File: config.mk
export PLATFORM = asap7
export DESIGN_NAME = arc4_encrypt
export DESIGN_NICKNAME = d
export VERILOG_FILES = /design/src/rtl/arc4_encrypt.sv
export SDC_FILE = /design/constraint.sdc
export NUM_CORES = 1
export LEC_CHECK = 0
export BUFFER_PORTS_ARGS = -buffer_cell BUFx2_ASAP7_75t_R
export CORE_MARGIN = 2
export CORE_UTILIZATION = 59
export CORNER = WC
export DETAILED_ROUTE_END_ITERATION = 8
export HOLD_SLACK_MARGIN = 5.0
export PLACE_DENSITY = 0.82
export SYNTH_ARGS = -nofsm -noshare
export SYNTH_HDL_FRONTEND = slang
export SYNTH_SLANG_ARGS = --single-unit
File: constraint.sdc
# times in ps, capacitances in fF
create_clock -name clk -period 700 [get_ports clk]
set_input_delay 35 -clock clk [delete_from_list [all_inputs] [get_ports clk]]
set_output_delay 35 -clock clk [all_outputs]
set_load 10 [all_outputs]
File: src/rtl/arc4_encrypt.sv
// arc4_encrypt: ARC4 encryptor with a 24-bit key.
//
// On an accepted start this block performs four steps:
//   1. It fills the external 256x8 S memory with the identity permutation (INIT).
//   2. It runs the key schedule over S (KSA).
//   3. It reads the length byte L from pt[0] and copies it to ct[0] (LEN).
//   4. For k = 1..L it generates one keystream byte and writes ct[k] = pad ^ pt[k] (PRGA).
// All three memories are synchronous with a 1-cycle read latency. Every read state therefore
// presents an address, and the state after it consumes the data.
//
// Ports:
//   clk, rst_n          clock; asynchronous active-low reset
//   en / rdy            start request / idle indication; key is sampled on the accepted en
//   key[23:0]           key bytes key[23:16], key[15:8], key[7:0] for i mod 3 = 0, 1, 2
//   pt_addr, pt_rddata  plaintext read port (length-prefixed message)
//   ct_addr, ct_wrdata, ct_wren     ciphertext write port
//   s_addr, s_wrdata, s_wren, s_rddata  S memory port
//   pt_printable        only when ARC4_ENC_PRINTABLE_CHECK_EN is defined. It is cleared
//                       (sticky) when any pt[k], k >= 1, falls outside 0x20..0x7E.
//
// Optional feature macro: ARC4_ENC_PRINTABLE_CHECK_EN.
//
// Cycle budget per message: INIT 256 + KSA 1536 + LEN 4 + PRGA 11*L + DONE 1.

module arc4_encrypt (
  input  logic        clk,
  input  logic        rst_n,
  input  logic        en,
  output logic        rdy,
  input  logic [23:0] key,
  output logic [7:0]  pt_addr,
  input  logic [7:0]  pt_rddata,
  output logic [7:0]  ct_addr,
  output logic [7:0]  ct_wrdata,
  output logic        ct_wren,
  output logic [7:0]  s_addr,
  output logic [7:0]  s_wrdata,
  output logic        s_wren,
`ifdef ARC4_ENC_PRINTABLE_CHECK_EN
  output logic        pt_printable,
`endif
  input  logic [7:0]  s_rddata
);

  typedef enum logic [4:0] {
    StIdle,
    StInit,
    StKsaRdSi,
    StKsaWtSi,
    StKsaRdSj,
    StKsaWtSj,
    StKsaWrSi,
    StKsaWrSj,
    StLenRd,
    StLenWt,
    StLenWr,
    StLenClr,
    StPrgaInc,
    StPrgaRdSi,
    StPrgaWtSi,
    StPrgaRdSj,
    StPrgaWtSj,
    StPrgaWrSi,
    StPrgaWrSj,
    StPrgaRdPad,
    StPrgaWtPad,
    StPrgaRdPt,
    StPrgaWrCt,
    StDone
  } state_e;

  state_e      state_q, state_d;
  logic [23:0] key_q, key_d;
  // i doubles as the fill counter during INIT.
  logic [7:0]  i_q, i_d;
  logic [7:0]  j_q, j_d;
  logic [7:0]  k_q, k_d;
  // Key byte selector, tracks i mod 3 during KSA.
  logic [1:0]  kb_q, kb_d;
  logic [7:0]  si_q, si_d;
  logic [7:0]  sj_q, sj_d;
  logic [7:0]  len_q, len_d;
  logic [7:0]  pad_q, pad_d;

  logic [7:0]  key_byte;
  logic [7:0]  pad_idx;

  always_comb begin
    key_byte = key_q[7:0];
    unique case (kb_q)
      2'd0:    key_byte = key_q[23:16];
      2'd1:    key_byte = key_q[15:8];
      default: key_byte = key_q[7:0];
    endcase
  end

  // Sum is naturally modulo 256 in 8 bits.
  assign pad_idx = si_q + sj_q;

`ifdef ARC4_ENC_PRINTABLE_CHECK_EN
  logic printable_q, printable_d;
  assign pt_printable = printable_q;
`endif

  always_ff @(posedge clk or negedge rst_n) begin
    if (!rst_n) begin
      state_q <= StIdle;
      key_q   <= '0;
      i_q     <= '0;
      j_q     <= '0;
      k_q     <= '0;
      kb_q    <= '0;
      si_q    <= '0;
      sj_q    <= '0;
      len_q   <= '0;
      pad_q   <= '0;
    end else begin
      state_q <= state_d;
      key_q   <= key_d;
      i_q     <= i_d;
      j_q     <= j_d;
      k_q     <= k_d;
      kb_q    <= kb_d;
      si_q    <= si_d;
      sj_q    <= sj_d;
      len_q   <= len_d;
      pad_q   <= pad_d;
    end
  end

`ifdef ARC4_ENC_PRINTABLE_CHECK_EN
  always_ff @(posedge clk or negedge rst_n) begin
    if (!rst_n) begin
      printable_q <= 1'b1;
    end else begin
      printable_q <= printable_d;
    end
  end
`endif

  always_comb begin
    state_d   = state_q;
    key_d     = key_q;
    i_d       = i_q;
    j_d       = j_q;
    k_d       = k_q;
    kb_d      = kb_q;
    si_d      = si_q;
    sj_d      = sj_q;
    len_d     = len_q;
    pad_d     = pad_q;
`ifdef ARC4_ENC_PRINTABLE_CHECK_EN
    printable_d = printable_q;
`endif
    rdy       = 1'b0;
    pt_addr   = 8'd0;
    ct_addr   = 8'd0;
    ct_wrdata = 8'd0;
    ct_wren   = 1'b0;
    s_addr    = 8'd0;
    s_wrdata  = 8'd0;
    s_wren    = 1'b0;

    unique case (state_q)
      StIdle: begin
        rdy = 1'b1;
        if (en) begin
          key_d   = key;
          i_d     = 8'd0;
`ifdef ARC4_ENC_PRINTABLE_CHECK_EN
          printable_d = 1'b1;
`endif
          state_d = StInit;
        end
      end

      StInit: begin
        s_wren   = 1'b1;
        s_addr   = i_q;
        s_wrdata = i_q;
        i_d      = i_q + 8'd1;
        // i wraps back to 0, which is exactly the first KSA index.
        if (i_q == 8'hFF) begin
          j_d     = 8'd0;
          kb_d    = 2'd0;
          state_d = StKsaRdSi;
        end
      end

      // ---------------- KSA: 6 cycles per i ----------------
      StKsaRdSi: begin
        s_addr  = i_q;
        state_d = StKsaWtSi;
      end

      StKsaWtSi: begin
        si_d    = s_rddata;
        j_d     = j_q + s_rddata + key_byte;
        state_d = StKsaRdSj;
      end

      StKsaRdSj: begin
        s_addr  = j_q;
        state_d = StKsaWtSj;
      end

      StKsaWtSj: begin
        sj_d    = s_rddata;
        state_d = StKsaWrSi;
      end

      StKsaWrSi: begin
        s_wren   = 1'b1;
        s_addr   = i_q;
        s_wrdata = sj_q;
        state_d  = StKsaWrSj;
      end

      StKsaWrSj: begin
        // When i == j this rewrites the same byte with its original value, which is correct.
        s_wren   = 1'b1;
        s_addr   = j_q;
        s_wrdata = si_q;
        i_d      = i_q + 8'd1;
        kb_d     = (kb_q == 2'd2) ? 2'd0 : kb_q + 2'd1;
        state_d  = (i_q == 8'hFF) ? StLenRd : StKsaRdSi;
      end

      // ---------------- LEN: 4 cycles ----------------
      StLenRd: begin
        pt_addr = 8'd0;
        state_d = StLenWt;
      end

      StLenWt: begin
        len_d   = pt_rddata;
        state_d = StLenWr;
      end

      StLenWr: begin
        ct_wren   = 1'b1;
        ct_addr   = 8'd0;
        ct_wrdata = len_q;
        state_d   = StLenClr;
      end

      StLenClr: begin
        i_d     = 8'd0;
        j_d     = 8'd0;
        k_d     = 8'd1;
        state_d = (len_q == 8'd0) ? StDone : StPrgaInc;
      end

      // ---------------- PRGA: 11 cycles per byte ----------------
      StPrgaInc: begin
        i_d     = i_q + 8'd1;
        state_d = StPrgaRdSi;
      end

      StPrgaRdSi: begin
        s_addr  = i_q;
        state_d = StPrgaWtSi;
      end

      StPrgaWtSi: begin
        si_d    = s_rddata;
        j_d     = j_q + s_rddata;
        state_d = StPrgaRdSj;
      end

      StPrgaRdSj: begin
        s_addr  = j_q;
        state_d = StPrgaWtSj;
      end

      StPrgaWtSj: begin
        sj_d    = s_rddata;
        state_d = StPrgaWrSi;
      end

      StPrgaWrSi: begin
        s_wren   = 1'b1;
        s_addr   = i_q;
        s_wrdata = sj_q;
        state_d  = StPrgaWrSj;
      end

      StPrgaWrSj: begin
        s_wren   = 1'b1;
        s_addr   = j_q;
        s_wrdata = si_q;
        state_d  = StPrgaRdPad;
      end

      StPrgaRdPad: begin
        // si/sj still hold the pre-swap values, so their sum is the PRGA pad index.
        s_addr  = pad_idx;
        state_d = StPrgaWtPad;
      end

      StPrgaWtPad: begin
        pad_d   = s_rddata;
        state_d = StPrgaRdPt;
      end

      StPrgaRdPt: begin
        pt_addr = k_q;
        state_d = StPrgaWrCt;
      end

      StPrgaWrCt: begin
        // pt_rddata now holds pt[k], read in the previous state.
        ct_wren   = 1'b1;
        ct_addr   = k_q;
        ct_wrdata = pad_q ^ pt_rddata;
`ifdef ARC4_ENC_PRINTABLE_CHECK_EN
        if (pt_rddata < 8'h20 || pt_rddata > 8'h7E) begin
          printable_d = 1'b0;
        end
`endif
        k_d       = k_q + 8'd1;
        // Compare before incrementing so that L = 255 ends without k wrapping.
        state_d   = (k_q == len_q) ? StDone : StPrgaInc;
      end

      StDone: begin
        state_d = StIdle;
      end

      default: begin
        state_d = StIdle;
      end
    endcase
  end

endmodule

==> impl_summary.md, run 1 <==
Job
The max-capacitance violation count is 0.

Setup path
The start-to-end type of the worst setup path is reg -> out. The worst setup path is launched from a flop. The capture instance of the worst register-to-register path is j_q[7].

The beginning of the worst register-to-register path is j_q[0]. The worst register-to-register path has a depth of 12. The worst setup path is captured at a primary output. The launching element of the worst setup path is sj_q[1].

In this run the worst setup path terminates at s_addr[7]. The largest driver fanout on the critical path is 2. The endpoint arrival time on the critical path is about 720 ps.

The worst register-to-register path has a setup slack of 46 ps. STA puts the critical path data required time at about 670 ps.

Layout
In the final layout, the share of cells above drive strength 1 is 0.417. In the layout the commonest cells are BUFx2 (182), DFFASRHQNx1 (87), TIEHIx1 (87). The net count reported at finish is approximately 940. The layout-stage area growth over the synthesis result is 23.0%.

The antenna diode count is 0. The post-route core utilization is 0.747. The number of fill cells in the layout is 670. The most common cell after layout, fill and taps aside is BUFx2.

Power
The total power density per cell area is 7390 nW/um^2. The peak supply drop is roughly 0.0025 V. The proportion of power drawn by the clock network is 0.087. In this run the static leakage power is 1110 nW.

The share of total power dissipated in sequential elements is 0.251. The power dissipated by switching net loads is around 0.35 mW. The logic gate share of total power is 0.663. The total design power is between 0.7 and 0.8 mW. The internal portion of the total power is 0.441 mW. The switching power as a share of total power is 0.441.

Floorplan
The die is 16.1 microns wide. The total core area is 143 sq um. The number of top-level pins is between 80 and 90. The floorplan has 44 rows. For this configuration, the core starts out at a cell density of 0.608.

The die covers about 260 sq um. The floorplan step set the die height to 16.1 microns.

Timing
At the pin with the least slew margin, the transition time is about 230 ps. The fraction of the cycle the final worst path needs is 1.08. The total count of hold-check failures in the final report is 0. The clock arrives with ~9 ps of skew. The worst pin sits at a relative slew slack of 0.287. Setup violations remaining at the end of the flow were counted as 1.

The final critical path time including I/O delays and setup is around 760 ps. The worst-case setup margin in the final layout is -58.1 ps. The number of pins exceeding their max-slew limit in the final report was 0. The maximum clock frequency is between 1 and 1.5 GHz. Setup repair after global routing could not meet its margin everywhere.

Clock tree
The H-tree depth is 3. The cell sitting at the root of the clock tree is a BUFx4. Clock-pin slew was measured on the worst setup and hold paths at roughly 47 ps. The number of sinks handled by clock tree synthesis is 87. The buffer levels on the longest clock path is 2.

The clock latency at the later pin of the worst-skew pair is about 100 ps. Counting the buffers created by CTS gives 9. TritonCTS built the clock tree.

Global route
For this run, the total global-route usage over all layers was measured as 0.0903. The pin count of the biggest net entering global routing is 53. The number of global-route vias before repair is approximately 6.3k. The total overflow reported by the global router is 0. The first global-routing pass estimated approximately 3100 microns of wire.

Logic synthesis
In this run, synthesis produced a sequential element count of 87. The average instance area after synthesis is around 0.14 sq um. For this run, the leading register cell type out of synthesis is DFFASRHQNx1. Counting distinct cell types in the post-synthesis netlist gives 39.

The synthesized netlist occupies a cell area of 87.0 sq um. The proportion of register bits with asynchronous set or reset after synthesis is 1.00. The share of the yosys chip area belonging to registers is 0.379. Counting every instance in the synthesized netlist gives 631. For this run, the number of Yosys warnings is 1.

Place
The routability congestion estimate from global placement is between 0.5 and 0.6. Detailed placement finished with a half-perimeter wire length of 1440 microns. In this run the tool buffered the top-level ports with 85 buffer cells.

Route
The first routing iteration left about 310 violations. The final route contains between 6k and 7k vias. The number of vias per cell after detailed routing is between 7 and 8. For this run, design rule violations remaining after detail routing come to 0. The detailed-router iteration count before antenna repair is 4. After detailed routing, the total wire length is just under 2000 microns. The number of antenna-violating nets in the routed design is 0. After detailed routing, the average wire length per cell comes to 2.01 microns.

Hold path
The path type of the worst min-delay path is in -> async.

Status
The run finished, with violations left. The final reports fail on negative setup slack.
[what timing repair did]
item,in CTS,in global routing
pin swaps,6,6
hold buffers,83,1
endpoints found under the hold margin,102,1
setup buffers,1,3
setup endpoints to repair,2,4
[synthesized netlist by cell type, drive strengths merged, types with 6 or more instances]
master / n / area, sq um
AND2: 30 / 2.62
AND3: 15 / 1.31
AO21: 65 / 5.69
AO22: 7 / 0.919
AO221: 11 / 1.60
AO32: 7 / 0.831
AOI21: 11 / 1.28
BUF: 34 / 2.57
DFFASRHQN: 87 / 33.0
FA: 8 / 1.63
INV: 70 / 3.09
MAJ: 12 / 1.57
NAND2: 46 / 4.02
NOR2: 61 / 5.34
OA21: 41 / 4.18
OA211: 9 / 1.05
OA222: 13 / 2.27
OAI21: 12 / 1.40
OAI22: 9 / 1.31
OR2: 6 / 0.612
OR3: 16 / 1.43
XNOR2: 26 / 4.17
XOR2: 15 / 2.41
[kinds of logic (layout without fill, tap and decap cells)]
family                   after synthesis  count (layout)  synth area share
XOR/XNOR                              41              41            0.0756
flip-flops                            87              87             0.379
AO/OA/AOI/OAI                        193             193             0.252
other                                  1              87          0.000503
adder cells (fa/ha/maj)               20              20            0.0369
buffers and inverters                104             276            0.0651
AND/OR/NAND/NOR                      185             185             0.190
[how the worst min path moves through the flow]
stage | to | slack [ps] | startpoint
final | k_q[2] | 8 | rst_n
after global routing | pad_q[0] | 7 | s_rddata[0]
after CTS | pad_q[1] | 7 | s_rddata[1]
after detailed placement | key_q[8] | 71 | key[8]
after global placement | key_q[8] | 71 | key[8]
after floorplan | i_q[0] | 7 | rst_n
[power by group through the flow]
stage | Clock (mW) | Combinational, mW | Sequential, mW
finish | 0.0684 | 0.523 | 0.198
global route | 0.0726 | 0.544 | 0.201
CTS | 0.0688 | 0.516 | 0.197
detailed placement | 0 | 0.506 | 0.200
global placement | 0 | 0.500 | 0.199
floorplan | 0 | 0.454 | 0.191
[sequential cells by signal, indices dropped and copies added, names as in the netlist]
name,cells
i_q,8
j_q,8
k_q,8
kb_q,2
key_q,24
len_q,8
pad_q,8
si_q,8
sj_q,8
state_q,5
[routing by layer]
metal	global-route usage	vias to the layer above	wire, microns
M5	0.0233	2	57
M7	0	-	0
M1	-	2571	-
M2	0.190	3789	655
M3	0.197	530	1040
M4	0.0256	66	211
M6	0	0	0
[through the flow]
step           hold slack (ps)  setup slack [ps]  TNS (ps)  std cells  cell area, sq um
2_1_floorplan             6.75              33.4         0        717              90.7
3_3_place_gp              71.2              23.7         0        874              98.4
3_5_place_dp              71.4              8.85         0        874              98.4
4_1_cts                   6.85             -72.2     -72.2        973               107
5_1_grt                   6.88             -86.6      -102        977               107
6_report                  7.69             -58.1     -58.1        977               107
[cell type report]
| type | instances | area, sq um | share of cell area |
|---|---|---|---|
| multi-input cells | 439 | 48.3 | 0.451 |
| flip-flops and latches | 87 | 33.0 | 0.308 |
| repair buffers | 191 | 14.4 | 0.134 |
| tie cells | 87 | 3.81 | 0.0356 |
| inverters | 70 | 3.13 | 0.0293 |
| well taps | 88 | 2.57 | 0.0240 |
| clock buffers | 10 | 1.09 | 0.0102 |
| clock inverters | 5 | 0.714 | 0.00668 |
[critical path: stages (launching register included)]
cell and delay (ps):
DFFASRHQNx1 101, INVx1 33, FAx1 37, MAJx2 50
MAJx2 44, INVx2 14, FAx1 23, INVx1 26
FAx1 28, INVx1 26, FAx1 30, XOR2x2 58
XNOR2x2 52, AO222x2 66, BUFx6f 38
No activity file was read; power rests on OpenSTA's default activity.
==> run 2: changes to the inputs <==
--- a/config.mk
+++ b/config.mk
@@ -5,12 +5,14 @@
 export SDC_FILE = /design/constraint.sdc
 export NUM_CORES = 1
 export LEC_CHECK = 0
+export ABC_AREA = 1
 export BUFFER_PORTS_ARGS = -buffer_cell BUFx2_ASAP7_75t_R
 export CORE_MARGIN = 2
 export CORE_UTILIZATION = 59
 export CORNER = WC
 export DETAILED_ROUTE_END_ITERATION = 8
 export HOLD_SLACK_MARGIN = 5.0
+export MAX_ROUTING_LAYER = M5
 export PLACE_DENSITY = 0.82
 export SYNTH_ARGS = -nofsm -noshare
 export SYNTH_HDL_FRONTEND = slang
==> constraint.sdc (replaced) <==
# times in ps, capacitances in fF
create_clock -name clk -period 700 [get_ports clk]
set_input_delay 35 -clock clk [delete_from_list [all_inputs] [get_ports clk]]
set_output_delay 35 -clock clk [all_outputs]
set_load 1 [all_outputs]
==> run 2 against run 1 <==
Effect of this change:
- the run still ends with negative setup slack unresolved
- clock skew is 1.5 ps lower
- setup slack better by 44 ps
- fmax grew 6.2%
- via count increased by 7.7%
- sequential power fell by 64%
- clock power up 8.5%
- final cell count grew 11%
- non-clock buffer count is 8 lower
- die area is 5.7% higher
- sequential cell count unchanged
- synthesized cell count increased by 16%
- register-to-register slack improved by 38 ps
==> impl_summary.md, run 2 <==
Setup path
The nature of the critical path endpoint is a primary output. The count of buffering cells on the critical path with inverters included is 3. The cell seen most often among critical-path stages is FAx1. The start-to-end type of the worst setup path is reg -> out. Of all nets on the critical path, the largest fanout is 3. The critical path goes through NOR2x1, FAx1, AO22x1, OAI22x1, FAx1, INVx1, FAx1, INVx1, FAx1, NOR2x1, OA21x2, AO221x1, BUFx3.

The longest individual stage delay on the worst path is approximately 100 ps. The critical path ends at s_addr[7]. The data required time at the worst endpoint is 665 ps. Among cell families on the critical path, the largest total delay comes from adder cells. The cell type of the slowest stage on the worst timing path is DFFASRHQNx1.

Data arrives at the worst endpoint at 679 ps. The number of logic stages on the critical path including buffering is 13. The capture instance of the worst register-to-register path is j_q[5]. The worst register-to-register path begins at kb_q[1]. The launching element of the worst setup path is sj_q[0]. The element type at the critical path start is a flop.

The reg2reg setup slack is between 80 and 90 ps. The length in cells of the worst reg-to-reg path is 12.

Logic synthesis
By area the synthesized netlist is led by DFFASRHQNx1 (35%), NOR2x1 (7.3%), AO21x1 (6.4%). Of the total synthesized cell area, the portion taken by AND, OR, NAND and NOR gates is 0.246. The register bit total from synthesis is 87. Averaged over all synthesized cells, the footprint is between 0.1 and 0.15 sq um.

The proportion of register bits with asynchronous set or reset after synthesis is 1.00. The area fraction of the dominant cell type after synthesis is 0.353. Sorting the synthesized cells by how often they occur yields INVx1 (117), DFFASRHQNx1 (87), NOR2x1 (78).

The area of the mapped netlist is roughly 94 sq um. The share of the yosys chip area belonging to registers is 0.353. After synthesis, the largest family of logic cells by area is simple AND/OR/NAND/NOR gates.

For this run, the number of Yosys warnings is 1. The library cell occupying the most area in the post-synthesis netlist is DFFASRHQNx1. By instance count, the leading cell after synthesis is INVx1. Synthesis instantiated 40 different standard cells from the library. Of the total synthesized cell area, the portion taken by full adders, half adders and majority gates is 0.0189. Of the total synthesized cell area, the portion taken by XOR and XNOR cells is 0.0572. The compound-gate portion of the synthesized area is 0.238. The most used flip-flop cell after synthesis is DFFASRHQNx1. After technology mapping, the gate count stands at approximately 730.

Status
The run finished, with violations left. The final reports fail on negative setup slack.

Timing
Timing would allow up to about 1.4 GHz. The total count of hold-check failures in the final report was 0. The worst setup skew after layout is approximately 7.5 ps. The worst relative slew slack is 0.290. The worst-case setup margin in the final layout is -14.1 ps. The fraction of the cycle the final worst path needs is 1.02.

Setup repair after global routing could not meet its margin everywhere. Setup violations remaining at the end of the flow were counted as 2. The number of pins exceeding their max-slew limit in the final report is 0.

At the pin with the least slew margin, the transition time is between 200 and 250 ps. After layout, the minimum clock period comes to about 710 ps.

Power
The leakage power is 1350 nW. Power spread over the standard cell area amounts to between 1500 and 2000 nW/um^2. The peak supply drop is around 0.00079 V.

Route
The routed length per placed instance is just over 2 microns. The count of routing violations after the opening detailed-route iteration is about 150. The wire length after detailed routing is approximately 2200 microns. The detailed router placed ~7.5k vias in this run. The residual DRC count is 0. The number of vias per cell after detailed routing is between 6 and 7.

The detailed-router iteration count before antenna repair is 5. Once detail routing completed, the nets flagged for antenna violations numbered 0.

Clock tree
TritonCTS built the clock tree. The buffer levels on the longest clock path is 2. The number of CTS-inserted buffers is 9. The H-tree depth is 3. The number of sinks handled by clock tree synthesis is just under 90. The clock tree root buffer cell is BUFx4.

After clock tree synthesis, the clock-pin slew on the worst setup and hold paths is roughly 41 ps. The clock latency at the later pin of the worst-skew pair is ~98 ps.

Floorplan
The width of the chip is 16.6 microns. The number of rows created at floorplan is 46. 86 I/O pins were placed. The chip height is around 17 microns. The die covers 275 sq um. The effective utilization at floorplan is 0.601. The core region is approximately 160 sq um.

Layout
Fill cells in the final layout number ~770. The layout-stage area growth over the synthesis result is 21.2%. The library cell used most frequently in the layout, excluding fill and tap cells, is BUFx2.

The share of layout cells above drive strength 1 is 0.323. The top cell types in the final layout, fill and taps aside, are BUFx2 (179), INVx1 (117), DFFASRHQNx1 (87), TIEHIx1 (87), NOR2x1 (78). key_q holds more flip-flops than any other register. The antenna diode count is 0. The net count reported at finish is a little over 1k.

The register with the most flip-flops in the layout has 24 of them. The finished layout holds approximately 1.1k standard cells, fillers aside.

Place
After legalization and detailed placement, the total HPWL measured 1690 microns. Port buffering added 85 buffers. Prior to clock tree synthesis, the placed netlist has a worst setup slack of 44.1 ps. The number of placed instances, taps included, is just under 1k. At the end of routability-driven placement, the weighted congestion stood at around 0.6.

Global route
The first-pass GRT wire length is between 3000 and 4000 microns. Summed over all layers, the global routing overflow is 0. The number of global-route vias before repair is about 7.0k. The global-route total usage across every layer is 0.125. The pin count of the biggest net entering global routing is 46.

Hold path
The path type of the worst min-delay path is in -> reg.

Job
The max-capacitance violation count is 0.
## run 2: changes by cell type after synthesis, moves of 7 or more
cell	before	now
AND3x1	15	40
AO22x1	7	18
AOI21x1	11	29
BUFx2	32	24
INVx1	68	117
MAJx2	12	1
NOR2x1	61	78
OA211x2	9	1
OA21x2	41	32
OA222x2	13	0
OAI21x1	12	24
OAI22x1	9	2
XNOR2x2	26	11
## run 2: metal layers
layer	track usage	routed length (microns)	up-vias	part of all wire
M6	-	0	0	0
M1	-	-	2801	-
M7	-	0	-	0
M3	0.213	1180	524	0.54
M5	0.0253	72	0	0.033
M2	0.200	729	4095	0.33
M4	0.0236	219	75	0.099
## run 2: worst min path at each step
stage          cells after the start  slack [ps]       end   startpoint
4_1_cts                            3           5   sj_q[0]  s_rddata[0]
5_1_grt                            4           6  key_q[8]       key[8]
2_1_floorplan                      0           7    i_q[0]        rst_n
3_5_place_dp                       2          75  key_q[3]       key[3]
3_3_place_gp                       2          75  key_q[3]       key[3]
6_report                           3          10  pad_q[1]  s_rddata[1]
## run 2: final cells by class
type	instances	area, sq um	share of cell area
Clock inverter	4	0.816	0.00720
Inverter	128	5.88	0.0518
Multi-Input combinational cell	490	52.3	0.462
Sequential cell	87	33.0	0.291
Tap cell	92	2.68	0.0237
Timing Repair Buffer	183	13.5	0.119
Tie cell	87	3.81	0.0336
Clock buffer	12	1.40	0.0123
## run 2: worst min-delay path: cells and delay by family
family,cells,cell delay [ps]
AOI/OAI and AO/OA,1,37
buffers and inverters,2,63
## run 2: through the flow
stage / instance area, sq um / hold slack [ps] / TNS [ps] / utilization / power (mW)
6_report: 113 / 10.2 / -28.0 / 0.729 / 0.174
5_1_grt: 113 / 5.54 / -72.0 / 0.729 / 0.180
4_1_cts: 112 / 5.20 / -30.3 / 0.722 / 0.173
3_5_place_dp: 105 / 75.4 / 0 / 0.672 / 0.0952
3_3_place_gp: 105 / 75.3 / 0 / 0.672 / 0.0947
2_1_floorplan: 97.3 / 6.75 / 0 / - / 0.0874
## run 2: cells by family (layout without fill, tap and decap cells)
logic type,count (synthesis),count (layout)
AO/OA/AOI/OAI,203,203
XOR/XNOR,33,33
adder cells (fa/ha/maj),9,9
buffers and inverters,155,327
flip-flops,87,87
other,1,87
AND/OR/NAND/NOR,245,245
## run 2: what timing repair did
action / in CTS / in global routing
pin swaps: 5 / 3
hold buffers: 72 / 14
gates cloned: 0 / 0
setup endpoints to repair: 2 / 2
setup buffers: 4 / 0
endpoints found under the hold margin: 106 / 14
## run 2: report_power, final
part           internal, mW  total, mW  switching, mW
clock                0.0315     0.0742         0.0427
sequential           0.0703     0.0708       0.000284
combinational        0.0122     0.0291         0.0157
